## src/rtl/piso_tx_pkg.sv

```systemverilog
// Shared types and helpers for the piso_tx transmitter.
// Holds the FSM state encoding and the bit-counter width rule.
package piso_tx_pkg;

  typedef enum logic {
    IDLE  = 1'b0,
    SHIFT = 1'b1
  } state_e;

  function automatic int cnt_w(input int width);
    return (width < 2) ? 1 : $clog2(width);
  endfunction

endpackage

```

## src/rtl/piso_tx_bit_counter.sv

```systemverilog
// Mod-WIDTH up-counter with clear and enable.
// Reports the current count and a terminal flag at WIDTH-1.
module piso_tx_bit_counter
  import piso_tx_pkg::*;
#(
  parameter  int WIDTH = 7,
  localparam int CW    = cnt_w(WIDTH)
) (
  input  logic          clk,
  input  logic          rst,
  input  logic          clr,
  input  logic          en,
  output logic [CW-1:0] count,
  output logic          terminal
);

  localparam logic [CW-1:0] LAST = CW'(WIDTH - 1);

  logic [CW-1:0] cnt_q;
  logic [CW-1:0] cnt_d;

  // next count: clear wins, then advance, reloading at the last bit
  always_comb begin
    cnt_d = cnt_q;
    if (clr) begin
      cnt_d = '0;
    end else if (en) begin
      cnt_d = (cnt_q == LAST) ? '0 : cnt_q + CW'(1);
    end
  end

  // count register
  always_ff @(posedge clk or posedge rst) begin
    if (rst) begin
      cnt_q <= '0;
    end else begin
      cnt_q <= cnt_d;
    end
  end

  assign count    = cnt_q;
  assign terminal = (cnt_q == LAST);

endmodule

```

## src/rtl/piso_tx.sv

```systemverilog
// Parallel-in serial-out transmitter with valid/ready load
// and per-bit frame strobes; back-to-back frames have no gap.
module piso_tx
  import piso_tx_pkg::*;
#(
  parameter int WIDTH      = 7,
  parameter bit LSB_FIRST  = 1'b1,
  parameter bit IDLE_LEVEL = 1'b0
) (
  input  logic             CLK,
  input  logic             RESET,
  input  logic [WIDTH-1:0] DATA,
  input  logic             LOAD_VALID,
  output logic             LOAD_READY,
  output logic             O,
  output logic             O_VALID,
  output logic             O_LAST,
  output logic             BUSY
);

  localparam int CW = cnt_w(WIDTH);
  localparam logic [CW-1:0] PRE_LAST = CW'(WIDTH - 2);

  state_e           state_q;
  state_e           state_d;
  logic [WIDTH-1:0] shreg_q;
  logic [WIDTH-1:0] shreg_d;
  logic             o_q;
  logic             o_d;
  logic             o_valid_q;
  logic             o_valid_d;
  logic             o_last_q;
  logic             o_last_d;

  logic [CW-1:0]    cnt;
  logic             cnt_term;
  logic             in_shift;
  logic             frame_end;
  logic             accept;
  logic             cnt_clr;

  assign in_shift   = (state_q == SHIFT);
  assign frame_end  = in_shift & cnt_term;
  assign LOAD_READY = ~in_shift | cnt_term;
  assign accept     = LOAD_VALID & LOAD_READY;
  assign cnt_clr    = accept | frame_end;

  piso_tx_bit_counter #(
    .WIDTH(WIDTH)
  ) u_bit_counter (
    .clk     (CLK),
    .rst     (RESET),
    .clr     (cnt_clr),
    .en      (in_shift),
    .count   (cnt),
    .terminal(cnt_term)
  );

  // state register
  always_ff @(posedge CLK or posedge RESET) begin
    if (RESET) begin
      state_q <= IDLE;
    end else begin
      state_q <= state_d;
    end
  end

  // next state: a load starts or chains a frame, else drop to idle
  always_comb begin
    state_d = state_q;
    unique case (state_q)
      IDLE:  if (accept) state_d = SHIFT;
      SHIFT: if (frame_end && !accept) state_d = IDLE;
      default: state_d = IDLE;
    endcase
  end

  // outputs: first bit leaves with the load, later bits shift out
  always_comb begin
    shreg_d   = shreg_q;
    o_d       = o_q;
    o_valid_d = o_valid_q;
    o_last_d  = o_last_q;
    if (accept) begin
      o_d       = LSB_FIRST ? DATA[0] : DATA[WIDTH-1];
      shreg_d   = LSB_FIRST ? (DATA >> 1) : (DATA << 1);
      o_valid_d = 1'b1;
      o_last_d  = 1'b0;
    end else if (frame_end) begin
      o_d       = IDLE_LEVEL;
      shreg_d   = '0;
      o_valid_d = 1'b0;
      o_last_d  = 1'b0;
    end else if (in_shift) begin
      o_d       = LSB_FIRST ? shreg_q[0] : shreg_q[WIDTH-1];
      shreg_d   = LSB_FIRST ? (shreg_q >> 1) : (shreg_q << 1);
      o_last_d  = (cnt == PRE_LAST);
    end
  end

  // output and shift register flops
  always_ff @(posedge CLK or posedge RESET) begin
    if (RESET) begin
      shreg_q   <= '0;
      o_q       <= IDLE_LEVEL;
      o_valid_q <= 1'b0;
      o_last_q  <= 1'b0;
    end else begin
      shreg_q   <= shreg_d;
      o_q       <= o_d;
      o_valid_q <= o_valid_d;
      o_last_q  <= o_last_d;
    end
  end

  assign O       = o_q;
  assign O_VALID = o_valid_q;
  assign O_LAST  = o_last_q;
  assign BUSY    = o_valid_q;

endmodule

```

## config.mk

```make
export PLATFORM = asap7
export DESIGN_NAME = piso_tx
export DESIGN_NICKNAME = d
export VERILOG_FILES = /design/src/rtl/piso_tx_pkg.sv /design/src/rtl/piso_tx_bit_counter.sv /design/src/rtl/piso_tx.sv
export SDC_FILE = /design/constraint.sdc
export NUM_CORES = 1
export LEC_CHECK = 0
export ABC_AREA = 0
export BUFFER_PORTS_ARGS = -buffer_cell BUFx2_ASAP7_75t_R
export CORE_MARGIN = 2
export CORE_UTILIZATION = 39
export CORNER = TC
export DETAILED_ROUTE_END_ITERATION = 8
export HOLD_SLACK_MARGIN = 2.0
export PLACE_DENSITY = 0.57
export SYNTH_ARGS = -nofsm -noshare
export SYNTH_HDL_FRONTEND = slang
export SYNTH_HIERARCHICAL = 1
export SYNTH_MINIMUM_KEEP_SIZE = 0
export SYNTH_SLANG_ARGS = --single-unit
```

## constraint.sdc

```tcl
# times in ps, capacitances in fF
create_clock -name CLK -period 620 [get_ports CLK]
set_clock_uncertainty 20 [all_clocks]
set_input_delay 93 -clock CLK [delete_from_list [all_inputs] [get_ports CLK]]
set_output_delay 93 -clock CLK [all_outputs]
set_load 3 [all_outputs]
```

After elaboration in Yosys (flattened, before gate mapping)
Index checks and enable logic that the tools add are counted.
{"block": "word_totals", "out_inout_bits": 5, "ff_bits": 14, "elab_cells": 36, "input_bits": 10}
{"block": "op_classes", "n_reduce_logical": 5, "mux": 17, "bitwise": 5, "eq_ne": 2, "add_sub_neg": 1}
{"op": "$mux 7", "n": 3}
{"op": "$mux 1", "n": 10}
{"op": "$mux 3", "n": 3}
{"op": "$eq 3x3->1 const B", "n": 2}
{"op": "$reduce_bool 2->1", "n": 2}
{"op": "$add 3x1->3 const B", "n": 1}
{"op": "$reduce_bool 3->1", "n": 1}
{"op": "$and 1x1->1", "n": 2}
{"op": "$or 1x1->1", "n": 2}
{"op": "$pmux 1 s2", "n": 1}
{"op": "$logic_and 1x1->1", "n": 1}
{"op": "$logic_not 1->1", "n": 1}
{"op": "$not 1->1", "n": 1}

Depth between registers and ports, before layout
Gate-level depths: netlist (run 1).
{"block": "logic_depth", "ltp_word": 7, "mapped_depth": 8, "mapped_depth_nobuf": 7}

Cells and area by module
The synthesis (run 1) kept the hierarchy.
{"mod": "piso_tx", "area_each_um2": 8.733, "n_inst": 1, "cells_each": 66, "seq_area_each_um2": 3.791}
{"mod": "piso_tx_bit_counter", "area_each_um2": 2.595, "n_inst": 1, "cells_each": 21, "seq_area_each_um2": 1.137}

Least setup slack after synthesis (run 1)
No wires, ideal clock.
{"block": "synth_path", "path_kind": "register -> output", "startpoint": "register u_bit_counter.cnt_q[1] (netlist: u_bit_counter/count[1])", "endpoint": "output port LOAD_READY", "slack_ps": 339.6, "arrival_time_ps": 167.4, "stages_incl_launch_ff": 6, "n_path_buf": 1, "required_time_ps": 507.0, "path_cell_list": "DFFASRHQNx1 > INVx3 > AND3x2 > BUFx6f > NOR2x2 > INVx4"}
{"block": "synth_between", "elab_chain_cells": 2}
{"item": "start: declaration", "line_no": "piso_tx_bit_counter.sv:19", "rtl": "logic [CW-1:0] cnt_q;"}
{"item": "start signal: assignment", "line_no": "piso_tx_bit_counter.sv:37", "rtl": "cnt_q <= cnt_d;"}
{"item": "$eq 3x3->1", "line_no": "piso_tx_bit_counter.sv:42", "rtl": "assign terminal = (cnt_q == LAST);"}
{"item": "via cnt_term", "line_no": "piso_tx.sv:36", "rtl": "logic cnt_term;"}
{"item": "$or 1x1->1", "line_no": "piso_tx.sv:44", "rtl": "assign LOAD_READY = ~in_shift | cnt_term;"}
{"item": "end: declaration", "line_no": "piso_tx.sv:14", "rtl": "output logic LOAD_READY,"}
The timed path passes the listed nets, and every way through them passes these cells.

Final worst setup path (run 1)
Ends and elaborated chain as after synthesis.

==> results.txt, run 1 <==
The flow ran to the end, and the final reports show no timing, DRC or antenna violations. The core region area is 27.1 um^2. Entering global routing, the biggest net connects 27 pins. The cell sitting at the root of the clock tree is a BUFx2_ASAP7_75t_R. The vertical extent of the die is between 9 and 10 um. The clock transition at the registers of the reported paths is 23 ps. The latest clock arrival within the worst-skew pair came out at about 41 ps. The final critical path takes up 58.9% of the cycle.

The detailed-placement wirelength estimate came out at 154 um. The area growth from synthesis to layout came out at 19.2%. The critical path required time came out at approximately 510 ps. The worst setup path is launched from a register. Dividing the detail-routed wire length by the instance count gives 1.32 um. The share of cells above drive strength 1 is 36.4%. The overall power of the completed layout came out at 0.110 mW. The leakage power total is 8.96 nW. Yosys attributes the largest share of cell area to DFFASRHQNx1_ASAP7_75t_R (44%), AO32x1_ASAP7_75t_R (7.2%), AO21x1_ASAP7_75t_R (6.9%). The DRC violation total after the first TritonRoute iteration is 55. The count of mapped cells out of synthesis came out at 87.

The worst setup path is captured at an output pin. The area of combinational cells with multiple inputs came out at between 4 and 5 um^2. The total number of placement rows is 19. The most repeated cell in the gate-level netlist after synthesis is INVx1_ASAP7_75t_R. The number of buffers added to fix hold violations after cts came out at 0. The worst register-to-register path begins at u_bit_counter/count[1]. After synthesis, the mean cell area works out to 0.130 um^2. In this run the worst path has a maximum fanout of 9.

The post-CTS resize count is 0. The most used flip-flop cell after synthesis is DFFASRHQNx1_ASAP7_75t_R. The number of vias in the routed layout came out at approximately 790. Across all setup checks in the final design, the least slack found is roughly 250 ps. The classification of the worst setup path is register to output pin. The proportion of netlist area held by the largest area contributor is 43.5%. The number of input and output port buffers inserted came out at 14. Pin placement for this block handled 15 I/O pins. The sequential cells in the finished layout cover a total of 4.93 um^2. The number of iterations in the first detailed-routing pass is 2.

The worst slack at placement came out at 303 ps. TritonCTS built the clock tree. The first global-routing pass estimated 313 um of wire. The remaining antenna violation count came out at 0.

The placed cell count is 144. The deepest clock path buffer count is 2. The arrival time at the worst endpoint is approximately 250 ps. The setup fix buffers added after clock tree synthesis is 0.

The post-synth design cell area came out at 11.3 um^2. The area enclosed by the die boundary came out at approximately 88 um^2. The relative slew slack is 70.5%. The total clock buffers created by CTS came out at 3.

For the pin with the worst max-slew slack, the measured transition is 94.5 ps. The width of the die is about 9.4 um. The filler cells instantiated in the layout total roughly 170. The M3 usage in global routing is 4.61%. The M4 routing resource usage after global routing came out at 1.74%. The total of max-cap violations came out at 0.

The most congested layer reported by global routing is M2. The share of flip-flops with an asynchronous set or reset after synthesis is 100%. Synthesis inferred 13 register bits. The fmax is 2.74 GHz. The post-route setup TNS is 0 ps.

The worst hold margin came out at 31.5 ps. The number of sinks on the clock net came out at 13. Routability-driven placement finished with a final weighted congestion of about 0.49.

The global-route usage over all layers came out at around 2.8%. The post-detailed-route via-to-cell ratio is 5.30. The peak ir drop on the vdd network came out at around 3.1 mV. The count of pins over their slew limit is 0. The commonest cells after synthesis are INVx1_ASAP7_75t_R (15), DFFASRHQNx1_ASAP7_75t_R (13), AO21x1_ASAP7_75t_R (9), NOR2x1_ASAP7_75t_R (9).

Summed over all layers, the routed wires come to ~200 um. The final layout net count came out at 121. The post-detailed-route DRC marker count is 0. In this run the worst setup path begins at u_bit_counter/count[1].

The M2 usage is 5.85%. Setup repair after global routing left no endpoint under its margin. The total count of hold-check failures in the final report came to 0. The classification of the worst-slack hold path is primary input to asynchronous set/reset pin.

The number of distinct library cell variants in the gate-level netlist after synthesis came out at 21. The total congestion overflow came out at 0. The final antenna diode count is 0. After the flow finishes, the layout carries non-filler instances totaling 148.

The power density over cell area came out at 8130 mW/mm^2. The number of warnings printed during yosys synthesis came out at 33. In this run the number of H-tree levels came out at 1. Counting I/O delays and the setup requirement, the final critical path takes 365 ps. For this configuration, the core starts out at a cell density of approximately two fifths. The number of global-route vias before repair is 709.

The biggest area contributor in the post-synthesis netlist is DFFASRHQNx1_ASAP7_75t_R. The sequential cell area fraction in the yosys report came out at approximately 44%. The total of endpoints with negative setup slack in the final report came out at 0.
==> cells in the final DEF, fill, tap and decap left out <==
cell type,n
BUFx2_ASAP7_75t_R,18
INVx1_ASAP7_75t_R,15
DFFASRHQNx1_ASAP7_75t_R,13
TIEHIx1_ASAP7_75t_R,13
NOR2x1_ASAP7_75t_R,9
AO21x1_ASAP7_75t_R,9
AO32x1_ASAP7_75t_R,7
AO21x2_ASAP7_75t_R,7
OA21x2_ASAP7_75t_R,5
AND4x1_ASAP7_75t_R,2
INVx3_ASAP7_75t_R,2
AND3x2_ASAP7_75t_R,2
NOR2x2_ASAP7_75t_R,1
INVx4_ASAP7_75t_R,1
NAND2x1_ASAP7_75t_R,1
OR2x2_ASAP7_75t_R,1
INVx2_ASAP7_75t_R,1
OA211x2_ASAP7_75t_R,1
AND2x2_ASAP7_75t_R,1
OR3x1_ASAP7_75t_R,1
==> where the power goes <==
part / switching [mW] / internal (mW) / total (mW)
Clock: 0.00778 / 0.00655 / 0.0143
Combinational: 0.0250 / 0.0286 / 0.0536
Sequential: 0.00876 / 0.0331 / 0.0418
==> layer usage <==
| layer | up-vias | wire (um) |
|---|---|---|
| M7 | - | 0 |
| M6 | 0 | 0 |
| M5 | 0 | 12 |
| M4 | 11 | 20 |
| M3 | 40 | 84 |
| M2 | 417 | 78 |
| M1 | 317 | - |
==> final cells by class <==
type | instances | area share, %
inverters | 19 | 7.02
clock buffers | 4 | 2.16
repair buffers | 14 | 7.56
well taps | 38 | 8.21
tie cells | 13 | 4.21
multi-input cells | 47 | 34.3
flip-flops and latches | 13 | 36.5
==> registers in the layout, indices dropped and copies added, names as in the netlist <==
signal               flops
shreg_q                  6
in_shift                 1
O_LAST                   1
O                        1
BUSY                     1
u_bit_counter/count      3
==> worst max-delay path, cell delays in order, from the launching register on <==
cell,delay (ps)
DFFASRHQNx1_ASAP7_75t_R,78
INVx3_ASAP7_75t_R,18
AND3x2_ASAP7_75t_R,46
NOR2x2_ASAP7_75t_R,29
INVx4_ASAP7_75t_R,14
BUFx2_ASAP7_75t_R,24
==> metrics by stage <==
stage	util [%]	area, um^2
floorplan	-	11.8
global placement	48.7	13.2
detailed placement	48.7	13.2
CTS	49.7	13.5
global route	49.7	13.5
finish	49.7	13.5
==> cell families after synthesis <==
logic type,share of synthesized area [%]
flip-flops,43.5
buffers and inverters,14.8
other,0.772
AND/OR/NAND/NOR,14.9
AO/OA/AOI/OAI,26.0
==> path summary, 6_finish.rpt <==
kind | end | slack (ps) | depth (start not counted)
min reg2reg | O_LAST | 61 | 2
min | u_bit_counter/count[0] | 31 | 2
max reg2reg | shreg_q[1] | 357 | 5
max in group asynchronous | O_LAST | 510 | 2
max | LOAD_READY | 255 | 5
min in group CLK | shreg_q[5] | 57 | 2
(Power assumes the default switching activity.)
==> run 2: changes to the inputs <==
--- a/config.mk
+++ b/config.mk
@@ -12,7 +12,7 @@
 export CORNER = TC
 export DETAILED_ROUTE_END_ITERATION = 8
 export HOLD_SLACK_MARGIN = 2.0
-export PLACE_DENSITY = 0.57
+export PLACE_DENSITY = 0.6
 export SYNTH_ARGS = -nofsm -noshare
 export SYNTH_HDL_FRONTEND = slang
 export SYNTH_HIERARCHICAL = 1
==> constraint.sdc (replaced) <==
# times in ps, capacitances in fF
create_clock -name CLK -period 290 [get_ports CLK]
set_clock_uncertainty 20 [all_clocks]
set_input_delay 43.5 -clock CLK [delete_from_list [all_inputs] [get_ports CLK]]
set_output_delay 43.5 -clock CLK [all_outputs]
set_load 3 [all_outputs]
==> run 2 against run 1 <==
Against the previous run:
- via count up 8.3%
- routed wire length up 6.1%
- first-iteration DRC count shrank 55%
- critical endpoint unchanged
- sequential power is 110% higher
- combinational power is 140% higher
==> results.txt, run 2 (same netlist as run 1, synthesis figures left out) <==
The number of global-route vias before repair came out at 791. The final antenna diode count is 0. The post-route setup TNS came out at 0 ps. The remaining antenna violation count came out at 0. The total count of hold-check failures in the final report is 0.

STA classifies the critical path endpoint as an output pin. The post-detailed-route DRC marker count is 0. The non-filler instance count after layout came out at 155. The most frequent standard cell in the layout excluding fill and tap cells is BUFx2_ASAP7_75t_R. Counting along the longest clock path gives a buffer depth of 2. From synthesis to final layout, the design area changed by 24.3%. The arrival time at the worst endpoint came out at 216 ps. The period utilization came out at 96.4%. The number of vias in the routed layout is 850. Post-CTS repair changed the size of 0 cells. The total of endpoints with negative setup slack in the final report came out at 0.

The largest individual stage delay along the critical path comes from the cell DFFASRHQNx1_ASAP7_75t_R. The reg-to-reg setup timing slack is between 40 and 50 ps. The signal on the critical path passes through INVx3 > AND3x2 > NOR2x2 > INVx4 > BUFx2.

The clock root buffer is BUFx2_ASAP7_75t_R. The first global-routing pass estimated roughly 360 um of wire. The largest stage delay on the critical path is 72 ps.

Pin placement for this block handled 15 I/O pins. The DRC violation total after the first TritonRoute iteration is 25. The total clock buffers created by CTS came out at 3. Power spread over the standard cell area amounts to 17600 mW/mm^2. The total of max-cap violations is 0. The number of sinks on the clock net came out at 13.

The total congestion overflow is 0. The number of iterations in the first detailed-routing pass is 4. The overall power of the completed layout came out at approximately 0.25 mW. The area enclosed by the die boundary came out at 88.2 um^2.

The part of the total power dissipated in sequential elements came out at a little over a third. The worst slack at placement came out at 42.4 ps. The classification of the worst-slack hold path is primary input to register. The portion of total power attributed to the clock network came out at between 10% and 20%. Measured along the x axis, the die boundary spans 9.39 um.

The final layout net count came out at approximately 130. The number of buffers and inverters on the critical path is 3. After clock tree synthesis, the clock-pin slew on the worst setup and hold paths is 25 ps.

The final cell area excluding filler cells is roughly 14 um^2. For the pin with the worst max-slew slack, the measured transition is 96.6 ps. The count of pins over their slew limit is 0. The number of placed instances, taps included, is 146. The global-route usage over all layers came out at 3.12%. Once routing completed, OpenROAD measured the worst setup slack at 10.4 ps.

The wire-length estimate of the detail-placed layout is approximately 160 um. The number of input and output port buffers inserted is 14. The register with the most flip-flops in the layout has 6 of them. The critical path's top delay family is flip-flops. Setup repair after global routing left no endpoint under its margin. The starting density of the core is 41.7%.

The switching power is 0.0930 mW. The internal portion of the total power is 0.154 mW. The share of cells above drive strength 1 is 40.2%. The share of total power in combinational logic came out at between 50% and 60%. TritonCTS built the clock tree. Leaving out fill and tap cells, the most frequent cells in the layout are BUFx2_ASAP7_75t_R (20), INVx1_ASAP7_75t_R (15), DFFASRHQNx1_ASAP7_75t_R (13), TIEHIx1_ASAP7_75t_R (13). The critical-path maximum fanout came out at 4. The peak ir drop on the vdd network came out at 6.01 mV. Summed over all cells, the static leakage comes to 9.86 nW.

The relative slew slack came out at 69.8%. The latest clock arrival within the worst-skew pair is around 42 ps. After detailed routing, the total wire length is about 210 um. The worst setup path is launched from a register. The register name with the most flops is shreg_q. The last weighted congestion value of the routability-driven placer is 0.511. The maximum number of pins on one net before global-route repair came out at 27. The vertical extent of the die came out at between 9 and 10 um.

The region available for standard cell placement spans around 27 um^2. The run finished with clean final reports. The placement-stage cell area came out at 13.4 um^2. The classification of the worst setup path is register to output pin. Dividing the detail-routed wire length by the instance count gives around 1.3 um. The fmax is about 3.6 GHz. The maximum level of the CTS H-tree came out at 1.

The critical path required time is approximately 230 ps. In the routed layout, each cell is associated on average with a via count of 5.48. The net switching fraction of the power is 37.6%. The total number of placement rows is 19.

The final period demand of the worst path is roughly 280 ps.
run 2: power by group through the flow:
stage	Sequential [mW]	Clock, mW	Combinational (mW)
final	0.0866	0.0318	0.129
after global routing	0.0879	0.0341	0.136
after CTS	0.0868	0.0325	0.130
after detailed placement	0.0899	0	0.119
after global placement	0.0896	0	0.119
after floorplan	0.0870	0	0.106
run 2: final cells by class:
class	instances	area [um^2]
fill	149	13.1
sequential	13	4.93
multi-input combinational	47	4.64
timing repair buffer	21	1.60
tap	38	1.11
inverter	19	0.948
tie	13	0.569
clock buffer	4	0.292
run 2: what timing repair did:
action | CTS | global route
setup buffers | 3 | 0
hold buffers | 2 | 0
setup endpoints to repair | 1 | 0
endpoints found under the hold margin | 13 | 0
run 2: worst paths after layout:
path / start / to / cells after the start
max: u_bit_counter/count[1] / LOAD_READY / 5
min: DATA[6] / shreg_q[5] / 2
max reg2reg: u_bit_counter/count[1] / shreg_q[3] / 6
min reg2reg: O_LAST / O_LAST / 2
max in group asynchronous: RESET / shreg_q[2] / 3
min in group asynchronous: RESET / u_bit_counter/count[1] / 4
run 2: through the flow:
step	utilization, %	hold slack, ps
finish	51.9	5.07
global route	51.9	2.64
CTS	51.9	3.67
detailed placement	49.3	29.9
global placement	49.3	29.2
floorplan	-	9.04
run 2: metal layers:
| layer | wire length (um) | GRT usage (%) | vias up |
|---|---|---|---|
| M7 | 0 | 0 | - |
| M6 | 0 | 0 | 0 |
| M5 | 11 | 1.58 | 0 |
| M4 | 17 | 1.65 | 14 |
| M3 | 92 | 5.06 | 49 |
| M2 | 86 | 7.14 | 456 |
| M1 | - | - | 331 |
==> run 3: changes to the inputs <==
--- a/config.mk
+++ b/config.mk
@@ -6,13 +6,13 @@
 export NUM_CORES = 1
 export LEC_CHECK = 0
 export ABC_AREA = 0
-export BUFFER_PORTS_ARGS = -buffer_cell BUFx2_ASAP7_75t_R
 export CORE_MARGIN = 2
 export CORE_UTILIZATION = 39
 export CORNER = TC
 export DETAILED_ROUTE_END_ITERATION = 8
+export DONT_BUFFER_PORTS = 1
 export HOLD_SLACK_MARGIN = 2.0
-export PLACE_DENSITY = 0.6
+export PLACE_DENSITY = 0.55
 export SYNTH_ARGS = -nofsm -noshare
 export SYNTH_HDL_FRONTEND = slang
 export SYNTH_HIERARCHICAL = 1
==> run 3 against run 2 <==
Against the previous run:
- worst setup slack gained 1.2 ps
- fmax rose by 0.42%
- critical path type unchanged
- non-clock buffer count down 8
- first-iteration DRC count decreased by 16%
- critical endpoint unchanged
==> results.txt, run 3 (same netlist as run 1, synthesis figures left out) <==
The capture instance of the worst register-to-register path is u_bit_counter/count[1]. The sequential cells in the finished layout cover a total of just under 5 um^2. The total count of hold-check failures in the final report came out at 0.

The share of cells above drive strength 1 came out at 35.8%. Across all layers, the routed design uses 807 vias. The deepest clock path buffer count came out at 2. The global-route usage over all layers is 3.16%. The arrival time at the worst endpoint came out at 215 ps. For this run, the number of standard cells in the final layout without fillers is 147. For this run, the detailed router's first-pass iteration total came to 2. The count of pins over their slew limit was 0.

Counting tap cells, the placed design contains a total of ~130 instances. Counting the buffers created by CTS gives 3. Input and output buffers added on the ports amount to 0. Setup violations remaining at the end of the flow were counted as 0.

The power density over cell area came out at 17000 mW/mm^2. The startpoint identified for the worst register-to-register timing path is u_bit_counter/count[0]. The final antenna diode count is 0. The aggregate routed wire length came out at about 210 um. Setup repair after global routing left no endpoint under its margin. The area enclosed by the die boundary came out at 88.2 um^2. The critical-path maximum fanout came out at 9. The total of max-cap violations came out at 0. The final layout net count is 120.

The tree is rooted in a BUFx2_ASAP7_75t_R. The critical path is of the register to output pin type. The number of global-route vias before repair came to about 740. The detailed-placement wirelength estimate is 149 um.

Derived from the worst setup path, the maximum achievable clock frequency is 3.59 GHz. The area growth from synthesis to layout is 18.8%. The average detailed-routed wire length per instance is 1.43 um. For flop-to-flop paths, the worst setup slack is about 34 ps.

The worst setup path is captured at an output pin. In the layout the commonest cells are INVx1_ASAP7_75t_R (15), BUFx2_ASAP7_75t_R (15), DFFASRHQNx1_ASAP7_75t_R (13), TIEHIx1_ASAP7_75t_R (13). The run finished with clean final reports. The core region area is between 20 and 30 um^2.

The number of buffers added to fix hold violations after cts came out at 9. The worst hold path stage count came out at 2. The critical path required time came out at between 200 and 250 ps.

The peak ir drop on the vdd network is 6.27 mV. The starting density of the core came out at approximately two fifths. The latest clock arrival within the worst-skew pair is 42 ps. The vertical extent of the die is 9.39 um.

The count of boundary I/O pins came out at 15. The first global-routing pass estimated 353 um of wire. The register with the most flip-flops in the final layout is shreg_q. The period utilization is 96.0%.

The last weighted congestion value of the routability-driven placer is slightly below 0.5. In this run the core area contains 19 standard-cell rows. The filler cells instantiated in the layout total 154. The startpoint type of the worst setup path is a register. The classification of the worst-slack hold path is primary input to register. The startpoint identified for the worst hold timing path is DATA[1].

The post-detailed-route DRC marker count is 0. The post-detailed-route via-to-cell ratio is 5.49. For this design the static power due to leakage is between 8 and 9 nW.

The clock transition at the registers of the reported paths came out at around 25 ps. The post-route setup TNS is 0 ps. The relative slew slack came out at around 73%. The worst hold path terminates at shreg_q[0]. For this run the aggregate overflow at the end of global routing stands at 0.

The DRC violation total after the first TritonRoute iteration is 21. The register with the most flip-flops in the layout has 6 of them. The number of sinks on the clock net is 13. In the final layout, the multi-input gates occupy roughly 4.6 um^2. The final period demand of the worst path is 278 ps.

The maximum number of pins on one net before global-route repair is 22. The share of the core filled with cells in the final layout came out at 49.6%. The worst register-to-register path has a depth of 6. TritonCTS built the clock tree.

The post-CTS resize count is 0. At the pin with the least slew margin, the transition time is 86.6 ps. The maximum level of the CTS H-tree is 1.

The width of the die came out at approximately 9.4 um. The setup fix buffers added after clock tree synthesis is 0. The detail route stage leaves a number of antenna-violating nets equal to 0.
[run 3: cell count changes in the layout (fill, tap and decap cells not counted)]
cell / change
BUFx2_ASAP7_75t_R: -5
BUFx3_ASAP7_75t_R: -3
[run 3: worst max path at each step]
| stage | from | cells past startpoint | endpoint |
|---|---|---|---|
| floorplan | u_bit_counter/count[0] | 7 | u_bit_counter/count[1] |
| detailed placement | u_bit_counter/count[0] | 6 | u_bit_counter/count[1] |
| CTS | u_bit_counter/count[1] | 4 | LOAD_READY |
| finish | u_bit_counter/count[1] | 4 | LOAD_READY |
| global route | u_bit_counter/count[1] | 4 | LOAD_READY |
| global placement | u_bit_counter/count[0] | 6 | u_bit_counter/count[1] |
[run 3: per-stage QoR]
step	worst slack [ps]	cell area [um^2]	hold WS, ps	power [mW]
finish	11.6	13.5	4.26	0.229
global route	1.97	13.5	2.08	0.239
CTS	10.0	13.3	2.35	0.231
detailed placement	36.1	12.4	10.6	0.196
global placement	37.1	12.4	10.6	0.196
floorplan	36.9	11.8	9.04	0.193
[run 3: final cells by class]
type,instances,share of cell area [%]
Clock buffer,4,2.17
Inverter,19,7.04
Multi-Input combinational cell,47,34.5
Sequential cell,13,36.6
Tap cell,38,8.23
Tie cell,13,4.23
Timing Repair Buffer,13,7.26
[run 3: metal layers]
layer | wire length (um) | up-vias | GRT usage, %
M7 | 0 | - | 0
M6 | 0 | 0 | 0
M5 | 8 | 0 | 1.30
M4 | 27 | 8 | 2.39
M3 | 84 | 46 | 5.33
M2 | 88 | 438 | 6.61
M1 | - | 315 | -
[run 3: worst max-delay path, cell delays in order (launching register included)]
cell,delay [ps]
DFFASRHQNx1_ASAP7_75t_R,78
INVx3_ASAP7_75t_R,17
AND3x2_ASAP7_75t_R,35
NOR2x2_ASAP7_75t_R,23
INVx4_ASAP7_75t_R,18
[run 3: report_power, final]
group | total (mW) | internal [mW] | switching (mW) | leakage (nW)
Sequential | 0.0889 | 0.0707 | 0.0182 | 2.09
Combinational | 0.108 | 0.0568 | 0.0511 | 6.63
Clock | 0.0321 | 0.0140 | 0.0181 | 0.273
Total | 0.229 | 0.141 | 0.0875 | 8.99
